### src/rtl/interrupt_sequencer_if.sv
// Bundles the interrupt request/acknowledge and sequencing signals shared by
// the core (master) and the interrupt sequencer (slave).
interface interrupt_sequencer_if #(
  parameter int NUM_IRQ = 8,
  parameter int PC_W    = 14
);
  logic [NUM_IRQ-1:0] irq_req;
  logic               i_flag;
  logic               instr_boundary;
  logic               reti_exec;
  logic [1:0]         interrupt_stage;
  logic [NUM_IRQ-1:0] irq_ack;
  logic [PC_W-1:0]    vector_addr;
  logic               stall_fetch;
  logic               clear_i;
  logic               set_i;
  logic               in_service;

  modport master (
    output irq_req, i_flag, instr_boundary, reti_exec,
    input  interrupt_stage, irq_ack, vector_addr, stall_fetch, clear_i, set_i, in_service
  );

  modport slave (
    input  irq_req, i_flag, instr_boundary, reti_exec,
    output interrupt_stage, irq_ack, vector_addr, stall_fetch, clear_i, set_i, in_service
  );
endinterface

### src/rtl/interrupt_sequencer.sv
// Fixed-priority interrupt arbiter and three-step entry sequencer (push PC high,
// push PC low, load vector) with RETI guard and nesting-depth tracking.
module interrupt_sequencer #(
  parameter int NUM_IRQ = 8,
  parameter int PC_W    = 14
) (
  input  logic                  clk,
  input  logic                  reset_n,
  interrupt_sequencer_if.slave  sif
);

  localparam int IDX_W = (NUM_IRQ > 1) ? $clog2(NUM_IRQ) : 1;

  typedef enum logic [1:0] {
    IDLE = 2'd0,
    S1   = 2'd1,
    S2   = 2'd2,
    S3   = 2'd3
  } state_t;

  state_t             state_q, state_d;
  logic [NUM_IRQ-1:0] irq_ack_q, irq_ack_d;
  logic [PC_W-1:0]    vector_addr_q, vector_addr_d;
  logic               stall_fetch_q, stall_fetch_d;
  logic               clear_i_q, clear_i_d;
  logic               set_i_q, set_i_d;
  logic               in_service_q, in_service_d;
  logic               guard_q, guard_d;
  logic [3:0]         depth_q, depth_d;

  logic [IDX_W-1:0]   winner;
  logic               take;

  // Vector n lives at word address 2n; index 0 is vector 1.
  function automatic logic [PC_W-1:0] vector_of(input logic [IDX_W-1:0] idx);
    return PC_W'((32'(idx) + 32'd1) << 1);
  endfunction

  always_comb begin
    winner = '0;
    for (int i = NUM_IRQ - 1; i >= 0; i--) begin
      if (sif.irq_req[i]) winner = IDX_W'(i);
    end

    // A boundary coinciding with RETI is blocked here; the next one by guard_q.
    take = (state_q == IDLE) && sif.instr_boundary && sif.i_flag &&
           (|sif.irq_req) && !guard_q && !sif.reti_exec;

    state_d = state_q;
    case (state_q)
      IDLE:    if (take) state_d = S1;
      S1:      state_d = S2;
      S2:      state_d = S3;
      S3:      state_d = IDLE;
      default: state_d = IDLE;
    endcase

    irq_ack_d = '0;
    if (take) irq_ack_d[winner] = 1'b1;

    vector_addr_d = take ? vector_of(winner) : vector_addr_q;
    clear_i_d     = take;
    stall_fetch_d = (state_d != IDLE);
    set_i_d       = sif.reti_exec;

    guard_d = guard_q;
    if (sif.reti_exec)           guard_d = 1'b1;
    else if (sif.instr_boundary) guard_d = 1'b0;

    depth_d = depth_q;
    if (take && !sif.reti_exec) begin
      if (depth_q != 4'd15) depth_d = depth_q + 4'd1;
    end else if (sif.reti_exec && !take) begin
      if (depth_q != 4'd0) depth_d = depth_q - 4'd1;
    end

    in_service_d = (depth_d != 4'd0);
  end

  always_ff @(posedge clk) begin
    if (!reset_n) begin
      state_q       <= IDLE;
      irq_ack_q     <= '0;
      vector_addr_q <= '0;
      stall_fetch_q <= 1'b0;
      clear_i_q     <= 1'b0;
      set_i_q       <= 1'b0;
      in_service_q  <= 1'b0;
      guard_q       <= 1'b0;
      depth_q       <= 4'd0;
    end else begin
      state_q       <= state_d;
      irq_ack_q     <= irq_ack_d;
      vector_addr_q <= vector_addr_d;
      stall_fetch_q <= stall_fetch_d;
      clear_i_q     <= clear_i_d;
      set_i_q       <= set_i_d;
      in_service_q  <= in_service_d;
      guard_q       <= guard_d;
      depth_q       <= depth_d;
    end
  end

  assign sif.interrupt_stage = state_q;
  assign sif.irq_ack         = irq_ack_q;
  assign sif.vector_addr     = vector_addr_q;
  assign sif.stall_fetch     = stall_fetch_q;
  assign sif.clear_i         = clear_i_q;
  assign sif.set_i           = set_i_q;
  assign sif.in_service      = in_service_q;

endmodule

### src/flat_wrapper.sv
// flat-port wrapper written by rule: the top's interface ports become plain ports
module interrupt_sequencer_flat 
#(
  parameter int NUM_IRQ = 8,
  parameter int PC_W    = 14
)
  (clk, reset_n, sif_irq_req, sif_i_flag, sif_instr_boundary, sif_reti_exec, sif_interrupt_stage, sif_irq_ack, sif_vector_addr, sif_stall_fetch, sif_clear_i, sif_set_i, sif_in_service);
  interrupt_sequencer_if #(.NUM_IRQ(NUM_IRQ), .PC_W(PC_W)) sif_i ();
  input  logic clk;
  input  logic reset_n;
  input wire logic [$bits(sif_i.irq_req)-1:0] sif_irq_req;
  input wire logic [$bits(sif_i.i_flag)-1:0] sif_i_flag;
  input wire logic [$bits(sif_i.instr_boundary)-1:0] sif_instr_boundary;
  input wire logic [$bits(sif_i.reti_exec)-1:0] sif_reti_exec;
  output wire logic [$bits(sif_i.interrupt_stage)-1:0] sif_interrupt_stage;
  output wire logic [$bits(sif_i.irq_ack)-1:0] sif_irq_ack;
  output wire logic [$bits(sif_i.vector_addr)-1:0] sif_vector_addr;
  output wire logic [$bits(sif_i.stall_fetch)-1:0] sif_stall_fetch;
  output wire logic [$bits(sif_i.clear_i)-1:0] sif_clear_i;
  output wire logic [$bits(sif_i.set_i)-1:0] sif_set_i;
  output wire logic [$bits(sif_i.in_service)-1:0] sif_in_service;
  assign sif_i.irq_req = sif_irq_req;
  assign sif_i.i_flag = sif_i_flag;
  assign sif_i.instr_boundary = sif_instr_boundary;
  assign sif_i.reti_exec = sif_reti_exec;
  assign sif_interrupt_stage = sif_i.interrupt_stage;
  assign sif_irq_ack = sif_i.irq_ack;
  assign sif_vector_addr = sif_i.vector_addr;
  assign sif_stall_fetch = sif_i.stall_fetch;
  assign sif_clear_i = sif_i.clear_i;
  assign sif_set_i = sif_i.set_i;
  assign sif_in_service = sif_i.in_service;
  interrupt_sequencer #(.NUM_IRQ(NUM_IRQ), .PC_W(PC_W)) u_core (.clk(clk), .reset_n(reset_n), .sif(sif_i));
endmodule
### config.mk
export PLATFORM = asap7
export DESIGN_NAME = interrupt_sequencer_flat
export DESIGN_NICKNAME = d
export VERILOG_FILES = /design/src/rtl/interrupt_sequencer_if.sv /design/src/rtl/interrupt_sequencer.sv /design/src/flat_wrapper.sv
export SDC_FILE = /design/constraint.sdc
export NUM_CORES = 1
export LEC_CHECK = 0
export CAP_MARGIN = 20
export CORE_MARGIN = 2
export CORE_UTILIZATION = 56
export CORNER = BC
export CTS_BUF_LIST = BUFx8_ASAP7_75t_R
export DETAILED_ROUTE_END_ITERATION = 7
export DONT_BUFFER_PORTS = 1
export GPL_TIMING_DRIVEN = 1
export HOLD_SLACK_MARGIN = 12.0
export PLACE_DENSITY = 0.86
export SETUP_SLACK_MARGIN = 2.0
export SYNTH_ARGS = -nofsm -noshare
export SYNTH_HDL_FRONTEND = slang
export SYNTH_SLANG_ARGS = --single-unit
### constraint.sdc
# times in ps, capacitances in fF
create_clock -name clk -period 530 [get_ports clk]
set_input_delay 106 -clock clk [delete_from_list [all_inputs] [get_ports clk]]
set_output_delay 106 -clock clk [all_outputs]
set_load 0.5 [all_outputs]
Yosys cells after proc, flatten, opt, wreduce, memory -nomap -nowiden
Index checks and enable logic that the tools add are counted.
{"block": "totals", "word_cells": 54, "input_bits": 13, "register_bits": 32, "out_inout_bits": 28}
{"block": "op_classes", "reduce_logical": 18, "mux": 18, "order_cmp": 2, "n_eq_ne": 4, "add_sub_neg": 3}
{"operator": "3-bit two-way mux", "count": 8}
{"operator": "4-bit two-way mux", "count": 4}
{"operator": "1-bit logical AND", "count": 8}
{"operator": "2-bit one-hot mux with 4 select lines", "count": 1}
{"operator": "4-bit nonzero test", "count": 2}
{"operator": "8-bit OR reduction", "count": 1}
{"operator": "3-bit by 1-bit adder with 4-bit output, second input constant", "count": 1}
{"operator": "4-bit by 1-bit adder with 4-bit output, second input constant", "count": 1}
{"operator": "2-bit equality test, second input constant", "count": 2}
{"operator": "3-bit by 4-bit less-than comparator with 1-bit output, second input constant", "count": 1}
{"operator": "4-bit inequality test, second input constant", "count": 1}
{"operator": "2-bit nonzero test", "count": 2}
{"operator": "4-bit by 1-bit subtractor with 4-bit output, second input constant", "count": 1}
{"operator": "1-bit demux with 3-bit select", "count": 1}
{"operator": "3-bit by 1-bit greater-or-equal comparator with 1-bit output, second input constant", "count": 1}
{"operator": "1-bit zero test", "count": 3}
{"operator": "1-bit two-way mux", "count": 3}
{"operator": "2-bit by 1-bit equality test with 1-bit output, second input constant", "count": 1}
{"operator": "2-bit zero test", "count": 1}
{"operator": "2-bit two-way mux", "count": 1}
{"operator": "2-bit AND reduction", "count": 1}

Depth between registers and ports, before layout
Gate-level depths: netlist (run 1).
{"block": "depth", "ltp_word": 12, "mapped_depth": 6, "ltp_nobuf": 5}

Worst setup path before layout (run 1)
Ideal clock, no wire load.
{"block": "synth_path", "kind": "input-to-reg", "from": "input port sif_irq_req[7]", "to": "register u_core.in_service_q, in the netlist u_core.sif.in_service", "arrival_ps": 242.7, "setup_time_ps": 8.5, "n_path_buf": 1, "path_stages": 6, "required_time_ps": 521.5, "setup_slack_ps": 278.8, "cell_sequence": "OR4x1 > OR4x1 > BUFx6f > AND4x2 > OR4x1 > OA31x2"}
{"block": "synth_between", "elab_chain_cells": 9, "elab_cells_between_ends": 10, "classes_between": "mux (2); reduce/logical (8)"}
{"item": "start, declared", "line": "flat_wrapper.sv:11", "source": "input wire logic [$bits(sif_i.irq_req)-1:0] sif_irq_req;"}
{"item": "8-bit OR reduction *", "line": "interrupt_sequencer.sv:47", "source": "(|sif.irq_req) && !guard_q && !sif.reti_exec;"}
{"item": "1-bit logical AND *", "line": "interrupt_sequencer.sv:46", "source": "take = (state_q == IDLE) && sif.instr_boundary && sif.i_flag &&"}
{"item": "1-bit logical AND * (2 in series)", "line": "interrupt_sequencer.sv:47"}
{"item": "1-bit zero test", "line": "interrupt_sequencer.sv:73", "source": "end else if (sif.reti_exec && !take) begin"}
{"item": "1-bit logical AND", "line": "interrupt_sequencer.sv:73"}
{"item": "4-bit two-way mux", "line": "interrupt_sequencer.sv:73"}
{"item": "4-bit two-way mux *", "line": "interrupt_sequencer.sv:71", "source": "if (take && !sif.reti_exec) begin"}
{"item": "4-bit nonzero test *", "line": "interrupt_sequencer.sv:77", "source": "in_service_d = (depth_d != 4'd0);"}
{"item": "end signal, assigned", "line": "interrupt_sequencer.sv:98", "source": "in_service_q <= in_service_d;"}
{"item": "end, declared", "line": "interrupt_sequencer.sv:27", "source": "logic in_service_q, in_service_d;"}
Every way passes the cells marked *; elsewhere a longest branch is shown, timed or not.
A chain may end at the register's enable or synchronous reset.

Worst setup path after layout (run 1)
Same ends and word-level chain as after synthesis.

==> results of run 1 <==
## cell usage after synthesis, drive strengths merged, types with 5 or more instances
cell | n | area share, %
AND2 | 11 | 5.8
BUF | 16 | 7.2
OR4 | 5 | 2.9
INV | 29 | 7.2
OR2 | 6 | 3.0
AND3 | 7 | 3.6
NOR2 | 5 | 2.5
AND4 | 8 | 5.0
OA21 | 9 | 5.2
DFFHQN | 23 | 38
## per-layer routing
metal,vias to the layer above,track usage [%],share of wire [%]
M7,-,0,0
M6,0,0,0
M5,0,1.96,4.5
M4,18,2.48,13
M3,62,8.76,46
M2,602,8.74,36
M1,461,-,-
## final cells by class
type	count	area, µm²
clock buffers	3	0.525
clock inverters	1	0.0437
fillers	174	11.3
inverters	29	1.27
multi-input cells	80	8.34
flip-flops and latches	23	6.71
well taps	40	1.17
tie cells	10	0.437
## worst paths after layout
check                                 from                            end  slack [ps]  depth (start not counted)
min          u_core.sif.interrupt_stage[0]  u_core.sif.interrupt_stage[0]          51                          1
max                         sif_irq_req[7]          u_core.sif.in_service         298                          5
min reg2reg  u_core.sif.interrupt_stage[0]  u_core.sif.interrupt_stage[0]          51                          1
max reg2reg  u_core.sif.interrupt_stage[0]          u_core.sif.in_service         341                          5
## cell usage in the layout (no fill, tap or decap), drive strengths merged, types with 4 or more instances in the layout
master,Yosys,layout
INV,29,30
DFFHQN,23,23
AND2,11,11
TIELO,1,10
OA21,9,9
AND4,8,8
AND3,7,7
OR2,6,6
OR4,5,5
NOR2,5,5
NAND2,4,4
AOI21,4,4
OR3,4,4
## registers in the layout (all words and copies together), names as in the netlist
| register | flops |
|---|---|
| u_core.sif.set_i | 1 |
| u_core.sif.clear_i | 1 |
| u_core.sif.vector_addr | 4 |
| u_core.sif.in_service | 1 |
| u_core.depth_q | 4 |
| u_core.guard_q | 1 |
| u_core.sif.stall_fetch | 1 |
| u_core.sif.irq_ack | 8 |
| u_core.sif.interrupt_stage | 2 |
## per-stage QoR
| stage | power [W] | util, % | hold WS (ps) |
|---|---|---|---|
| final | 0.000127 | 62.2 | 50.8 |
| after global routing | 0.000129 | 62.2 | 52.2 |
| after CTS | 0.000127 | 62.2 | 50.7 |
| after detailed placement | 0.0000824 | 60.2 | 50.6 |
| after global placement | 0.0000821 | 60.2 | 49.3 |
| after floorplan | 0.0000838 | - | 47.2 |
## kinds of logic after synthesis
group	share of synthesized area [%]
DFF	38.0
other	0.248
AOI/OAI and AO/OA	18.8
xor gates and xnor gates	0.910
and+or+nand+nor	27.6
buffers and inverters	14.4
## worst max-delay path, stage by stage
cell	delay, ps
OR4x1	33
OR4x1	53
AND4x2	25
OR4x1	28
OA31x2	17
## where the power goes
group	internal, W	total, W	leakage, nW	switching (W)
logic	0.00000547	0.0000113	6.94	0.00000587
registers	0.0000678	0.0000690	3.77	0.00000110
clock network	0.0000262	0.0000464	0.473	0.0000202
==> flow_metrics.env, run 1 <==
export IMPL_dr_wl_m3_um=154
export IMPL_cts_buffers=3
export IMPL_tns_ps=0
export IMPL_postRouteAntennaNets=0
export IMPL_arrival_ps=264
export IMPL_cp_max_fo=10
export IMPL_drtPass1Iterations=2
export IMPL_drc=0
export IMPL_pre_cts_ws_ps=257
export IMPL_coreArea_um2=29.7
export IMPL_grt_setup_unrepaired="false"
export IMPL_clk_latency_ps=34
export IMPL_cts_max_path_buffers=2
export IMPL_async_flop_share_pct=0
export IMPL_yosysWarningCount=1
export IMPL_dieHeight_um=9.61
export IMPL_syn_avg_cell_area_um2=0.118
export IMPL_grt_pass1_wl_um=526
export IMPL_finalSetupViolations=0
export IMPL_wl_um=336
export IMPL_place_hpwl_um=286
export IMPL_cts_tree="built"
export IMPL_worstPathRequired_ps=562
export IMPL_cts_setup_buffers=0
export IMPL_htreeDepth=1
export IMPL_ir_worst_vdd_v=0.00358
export IMPL_die_w_um=9.61
export IMPL_fin_area_um2=18.5
export IMPL_worst_slack_ps=298
export IMPL_post_dp_cell_area_um2=17.9
export IMPL_placed_cells=182
export IMPL_die_area_um2=92.4
export IMPL_drive_gt1_share_pct=28.1
export IMPL_initial_core_util_pct=59.3
export IMPL_num_vias=1143
export IMPL_fin_crit_sh_pct=43.9
export IMPL_yosysUniqueCellTypes=28
export IMPL_cts_root_buf="BUFx8"
export IMPL_outcome="finished clean"
export IMPL_avgViaCountPerCell=6.15
export IMPL_cts_sinks=23
export IMPL_synth_seq_cells=23
export IMPL_netlist_instances=149
export IMPL_synth_cell_area_um2=17.6
export IMPL_fin_crit_ps=232
export IMPL_drv_cap=0
export IMPL_cts_resized=0
export IMPL_finalMaxSlewViolations=0
export IMPL_io_buffers=0
export IMPL_p_leak_nw=11.2
export IMPL_clkTransAtPathRegs_ps=12
export IMPL_worstMarginPinSlew_ps=65.4
export IMPL_power_density_nw_per_um2=6850
export IMPL_first_iter_violations=18
export IMPL_dr_wl_m4_um=43
export IMPL_finClkSkew_ps=1.51
export IMPL_wl_m2_um=122
export IMPL_final_net_count=160
export IMPL_n_antenna_cell=0
export IMPL_cts_hold_buffers=0
export IMPL_syn_to_final_growth_pct=4.88
export IMPL_grt_pass1_vias=1109
export IMPL_end_kind="flop"
export IMPL_holdCritPathClass="flop to flop"
export IMPL_place_gp_congestion=0.504
export IMPL_max_freq_mhz=4300
export IMPL_critical_path_class="primary input to flop"
export IMPL_final_cells=186
export IMPL_ys_flop_type="DFFHQNx1"
export IMPL_ys_seq_area_share_pct=38.0
export IMPL_ios=41
export IMPL_rows=20
export IMPL_grt_max_degree=18
export IMPL_start_kind="primary input"
export IMPL_hold_violations=0
export IMPL_wl_per_cell_um=1.81
export IMPL_grt_overflow=0
export IMPL_relSlewSlack_pct=79.5
export IMPL_grt_use_total_pct=4.48
No activity file was read; power rests on OpenSTA's default activity.
==> run 2, diff against run 1 <==
- clock period: 530 -> 240 ps (I/O delays scaled with it)
==> run 2 against run 1 <==
  * Critical path depth unchanged
  * Sequential share of layout area shrank 0.45 points
  * Clock power up 120%
  * Combinational power rose by 130%
  * Critical path type is now flop to flop
  * Highest routed layer unchanged
  * Worst hold slack got worse by 37 ps
  * Largest power group unchanged
==> flow_metrics.env, run 2 (synthesized netlist as in run 1, its figures left out) <==
export IMPL_outcome="finished clean"
export IMPL_largest_register_ffs=8
export IMPL_min_from="reset_n"
export IMPL_power_density_nw_per_um2=15100
export IMPL_total_power_w=0.000282
export IMPL_place_gp_congestion=0.505
export IMPL_holdPathStages=1
export IMPL_holdCritPathClass="primary input to flop"
export IMPL_cts_resized=0
export IMPL_dieHeight_um=9.61
export IMPL_finalMaxSlewViolations=0
export IMPL_critical_path_class="flop to flop"
export IMPL_final_cells=189
export IMPL_place_hpwl_um=286
export IMPL_layout_common_cells="INVx1, DFFHQNx1, AND2x2, TIELOx1, OA21x2"
export IMPL_p_leak_nw=11.3
export IMPL_num_vias=1184
export IMPL_worstMarginPinSlew_ps=68.5
export IMPL_final_net_count=163
export IMPL_grt_setup_unrepaired="false"
export IMPL_max_freq_mhz=5260
export IMPL_reg2regPathDepth=5
export IMPL_avgViaCountPerCell=6.26
export IMPL_nFillCells=161
export IMPL_grt_pass1_vias=1152
export IMPL_fin_crit_sh_pct=79.2
export IMPL_grt_max_degree=18
export IMPL_clkTransAtPathRegs_ps=12
export IMPL_relSlewSlack_pct=78.6
export IMPL_cts_root_buf="BUFx8"
export IMPL_finalSetupViolations=0
export IMPL_hold_violations=0
export IMPL_worstPathRequired_ps=267
export IMPL_cts_max_path_buffers=2
export IMPL_final_common_cell="INVx1"
export IMPL_end_kind="flop"
export IMPL_ios=41
export IMPL_dr_wl_m3_um=165
export IMPL_fin_area_um2=18.7
export IMPL_drtPass1Iterations=2
export IMPL_grt_overflow=0
export IMPL_wl_per_cell_um=1.83
export IMPL_n_antenna_cell=0
export IMPL_wl_m2_um=118
export IMPL_cts_buffers=3
export IMPL_htreeDepth=1
export IMPL_drv_cap=0
export IMPL_cts_sinks=23
export IMPL_initial_core_util_pct=59.3
export IMPL_finClkSkew_ps=1.43
export IMPL_timing_rr_end="u_core.sif.in_service"
export IMPL_placed_cells=182
export IMPL_tns_ps=0
export IMPL_start_kind="flop"
export IMPL_cts_tree="built"
export IMPL_postRouteAntennaNets=0
export IMPL_post_dp_cell_area_um2=17.9
export IMPL_clk_latency_ps=34
export IMPL_ir_worst_vdd_v=0.00821
export IMPL_io_buffers=0
export IMPL_die_w_um=9.61
export IMPL_die_area_um2=92.4
export IMPL_coreArea_um2=29.7
export IMPL_grt_use_total_pct=4.66
export IMPL_drc=0
export IMPL_timing_rr_start="u_core.sif.interrupt_stage[0]"
export IMPL_syn_to_final_growth_pct=6.20
export IMPL_reg2reg_slack_ps=50
export IMPL_cp_max_fo=14
export IMPL_dr_wl_m4_um=48
export IMPL_final_core_util_pct=62.9
export IMPL_grt_pass1_wl_um=547
export IMPL_rows=20
export IMPL_arrival_ps=218
export IMPL_wl_um=345
export IMPL_first_iter_violations=18
export IMPL_min_to="u_core.guard_q"
export IMPL_drive_gt1_share_pct=30.2
export IMPL_fin_crit_ps=190
[run 2: routing by layer]
layer,track usage (%),up-vias,part of all wire (%)
M7,0,-,0
M6,0,0,0
M5,2.05,0,3.8
M4,2.30,20,14
M3,9.64,79,48
M2,8.70,618,34
M1,-,467,-
[run 2: how the worst max path moves through the flow]
stage / to / slack [ps] / depth (start not counted) / startpoint
finish: u_core.sif.in_service / 50 / 5 / u_core.sif.interrupt_stage[0]
floorplan: u_core.sif.in_service / 47 / 6 / sif_irq_req[7]
detailed placement: u_core.sif.vector_addr[4] / 25 / 5 / sif_irq_req[7]
CTS: u_core.sif.in_service / 51 / 5 / u_core.sif.interrupt_stage[0]
global placement: u_core.sif.vector_addr[4] / 29 / 5 / sif_irq_req[7]
global route: u_core.sif.in_service / 45 / 5 / u_core.sif.interrupt_stage[0]
[run 2: timing repair]
action,in CTS,in global routing
endpoints found under the hold margin,3,0
setup buffers,0,0
setup endpoints to repair,0,0
hold buffers,3,0
[run 2: through the flow]
step | worst slack, ps | hold slack [ps]
floorplan | 46.8 | 47.2
global placement | 28.7 | 48.0
detailed placement | 24.8 | 48.0
CTS | 51.4 | 12.9
global route | 45.3 | 13.7
finish | 49.9 | 14.0
[run 2: layout make-up]
type                            instances  area [µm²]  area share (%)
Multi-Input combinational cell         80        8.34            44.5
Sequential cell                        23        6.71            35.8
Inverter                               29        1.27            6.78
Tap cell                               40        1.17            6.23
Clock buffer                            3       0.525            2.80
Tie cell                               10       0.437            2.34
Timing Repair Buffer                    3       0.219            1.17
Clock inverter                          1      0.0583           0.312
[run 2: critical path, stage by stage, from the launching register on]
cell      delay [ps]
DFFHQNx1          46
AND4x1            24
AND3x2            40
AND4x2            35
OR4x1             14
OA31x2            21
[run 2: where the power goes]
part           switching [W]  internal (W)
clock network      0.0000454     0.0000582
logic              0.0000132     0.0000129
registers         0.00000248      0.000150
total              0.0000611      0.000221
==> run 3, diff against run 2 <==
- ABC_AREA: default -> 1
- PLACE_DENSITY: 0.86 -> 0.89
- clock period: 240 -> 160 ps (I/O delays scaled with it)
==> run 3 against run 2 <==
  * Synthesized cell count is 12% higher
  * Area after synthesis is 13% higher
  * Sequential power is 57% higher
  * Worst hold slack worse by 1.9 ps
  * Non-clock buffer count is 17 higher
  * Design area is 22% higher
  * Largest power group unchanged
  * Count of clock-buffer cells in the layout stayed put
==> flow_metrics.env, run 3 <==
export IMPL_outcome="finished clean"
export IMPL_holdCritPathClass="primary input to flop"
export IMPL_coreArea_um2=33.4
export IMPL_io_buffers=0
export IMPL_power_switching_w=0.000140
export IMPL_cts_buffers=3
export IMPL_ys_flop_type="DFFHQNx1"
export IMPL_synth_cell_area_um2=19.9
export IMPL_wl_um=367
export IMPL_internal_power_w=0.000364
export IMPL_cts_sinks=23
export IMPL_synth_seq_cells=23
export IMPL_final_net_count=200
export IMPL_fin_crit_ps=156
export IMPL_finalSetupViolations=0
export IMPL_die_w_um=9.95
export IMPL_cp_max_fo=4
export IMPL_n_antenna_cell=0
export IMPL_ys_top_cells_by_area="DFFHQNx1, NOR2x1, INVx1, NAND2x1, AOI21x1"
export IMPL_p_comb_share_pct=21.4
export IMPL_worstPathRequired_ps=184
export IMPL_dieHeight_um=9.95
export IMPL_hold_violations=0
export IMPL_fin_crit_sh_pct=97.8
export IMPL_holdWs_ps=12.1
export IMPL_placed_cells=216
export IMPL_wl_per_cell_um=1.61
export IMPL_syn_to_final_growth_pct=14.7
export IMPL_place_gp_congestion=0.515
export IMPL_dr_wl_m3_um=202
export IMPL_drtPass1Iterations=2
export IMPL_num_vias=1201
export IMPL_grt_overflow=0
export IMPL_grt_pass1_wl_um=598
export IMPL_drive_gt1_share_pct=31.2
export IMPL_initial_core_util_pct=59.5
export IMPL_wl_m2_um=104
export IMPL_netlist_instances=167
export IMPL_finClkSkew_ps=1.30
export IMPL_postRouteAntennaNets=0
export IMPL_htreeDepth=1
export IMPL_final_common_cell="INVx1"
export IMPL_rows=21
export IMPL_clk_latency_ps=34
export IMPL_cts_tree="built"
export IMPL_critical_path_class="flop to flop"
export IMPL_grt_max_degree=14
export IMPL_yosysUniqueCellTypes=28
export IMPL_final_cells=228
export IMPL_dr_wl_m4_um=24
export IMPL_cts_root_buf="BUFx8"
export IMPL_arrival_ps=181
export IMPL_p_leak_nw=13.7
export IMPL_worstMarginPinSlew_ps=45.5
export IMPL_clkTransAtPathRegs_ps=12
export IMPL_largest_register_ffs=8
export IMPL_pre_cts_ws_ps=-1.72
export IMPL_seq_power_share_pct=47.4
export IMPL_synth_most_common_cell="INVx1"
export IMPL_grt_pass1_vias=1291
export IMPL_async_flop_share_pct=0
export IMPL_worst_slack_ps=3.50
export IMPL_top_layer="M5"
export IMPL_power_density_nw_per_um2=22100
export IMPL_yosysWarningCount=1
export IMPL_ys_seq_area_share_pct=33.8
export IMPL_drc=0
export IMPL_start_kind="flop"
export IMPL_drv_cap=0
export IMPL_die_area_um2=99.1
export IMPL_yosysTopAreaCell="DFFHQNx1"
export IMPL_grt_setup_unrepaired="true"
export IMPL_avgViaCountPerCell=5.27
export IMPL_synth_top_area_share_pct=33.8
export IMPL_place_hpwl_um=319
export IMPL_first_iter_violations=14
export IMPL_cts_max_path_buffers=2
export IMPL_end_kind="flop"
export IMPL_syn_avg_cell_area_um2=0.119
export IMPL_finalMaxSlewViolations=0
export IMPL_layout_common_cells="INVx1, NOR2x1, DFFHQNx1, NAND2x1, BUFx3"
export IMPL_relSlewSlack_pct=85.8
export IMPL_sw_frac_of_total_pct=27.7
export IMPL_grt_use_total_pct=4.76
export IMPL_ir_worst_vdd_v=0.0159
export IMPL_clockPowerShare_pct=31.2
export IMPL_ys_top_cells_by_count="INVx1, DFFHQNx1, NOR2x1"
export IMPL_max_freq_mhz=6390
export IMPL_ios=41
-- run 3: metrics by stage --
step / area [µm²] / power [W] / utilization, % / TNS, ps
final: 22.8 / 0.000504 / 68.2 / 0
after global routing: 22.8 / 0.000518 / 68.2 / -0.629
after CTS: 22.6 / 0.000502 / 67.8 / 0
after detailed placement: 21.5 / 0.000345 / 64.5 / -1.72
after global placement: 21.5 / 0.000342 / 64.5 / 0
after floorplan: 20.3 / 0.000334 / - / -2.91
-- run 3: timing repair --
action                                  in CTS  in global routing
hold buffers                                 6                  0
gates resized for setup                      0                  3
pin swaps                                    2                  1
setup buffers                                1                  1
hold endpoints to repair                    13                  0
endpoints found under the setup margin       1                  4
-- run 3: critical path, stage by stage, from the launching register on --
cell,delay [ps]
DFFHQNx2,50
BUFx6f,17
XNOR2x2,23
INVx2,6
OAI21x1,9
NOR2x1,10
NOR2x1,12
NOR2x1,10
AOI21x1,9
-- run 3: cells by family (layout without fill, tap and decap cells) --
kind of cell	count (synthesis)	in the layout	share of synthesized area [%]
AO/OA/AOI/OAI	29	29	16.7
XOR/XNOR	2	2	1.62
buffers and inverters	51	61	14.0
flip-flops	23	23	33.8
other	1	10	0.220
AND/OR/NAND/NOR	61	61	33.7
-- run 3: layer usage --
layer  track usage (%)  up-vias
M2                7.25      592
M7                   0        -
M1                   -      515
M4                1.48       35
M5                3.17        0
M3                11.1       59
M6                   0        0
-- run 3: cell type report --
cell class / instances / area (µm²)
Timing Repair Buffer: 20 / 1.72
Tie cell: 10 / 0.437
Inverter: 37 / 1.75
Multi-Input combinational cell: 92 / 10.3
Tap cell: 42 / 1.22
Fill cell: 165 / 10.6
Sequential cell: 23 / 6.74
Clock inverter: 1 / 0.0583
Clock buffer: 3 / 0.525
-- run 3: power by group through the flow --
stage | Sequential, W | Combinational (W) | Clock [W]
2_1_floorplan | 0.000243 | 0.0000912 | 0
3_3_place_gp | 0.000244 | 0.0000978 | 0
3_5_place_dp | 0.000245 | 0.000100 | 0
4_1_cts | 0.000238 | 0.000107 | 0.000157
5_1_grt | 0.000239 | 0.000114 | 0.000165
6_report | 0.000239 | 0.000108 | 0.000157
-- run 3: path summary, 6_finish.rpt --
check | start | end | slack (ps) | depth (start not counted)
setup reg to reg | u_core.depth_q[0] | u_core.sif.in_service | 4 | 8
setup / recovery | u_core.depth_q[0] | u_core.sif.in_service | 4 | 8
hold / removal | sif_reti_exec | u_core.sif.set_i | 12 | 2
hold reg to reg | u_core.sif.vector_addr[4] | u_core.sif.vector_addr[4] | 45 | 2
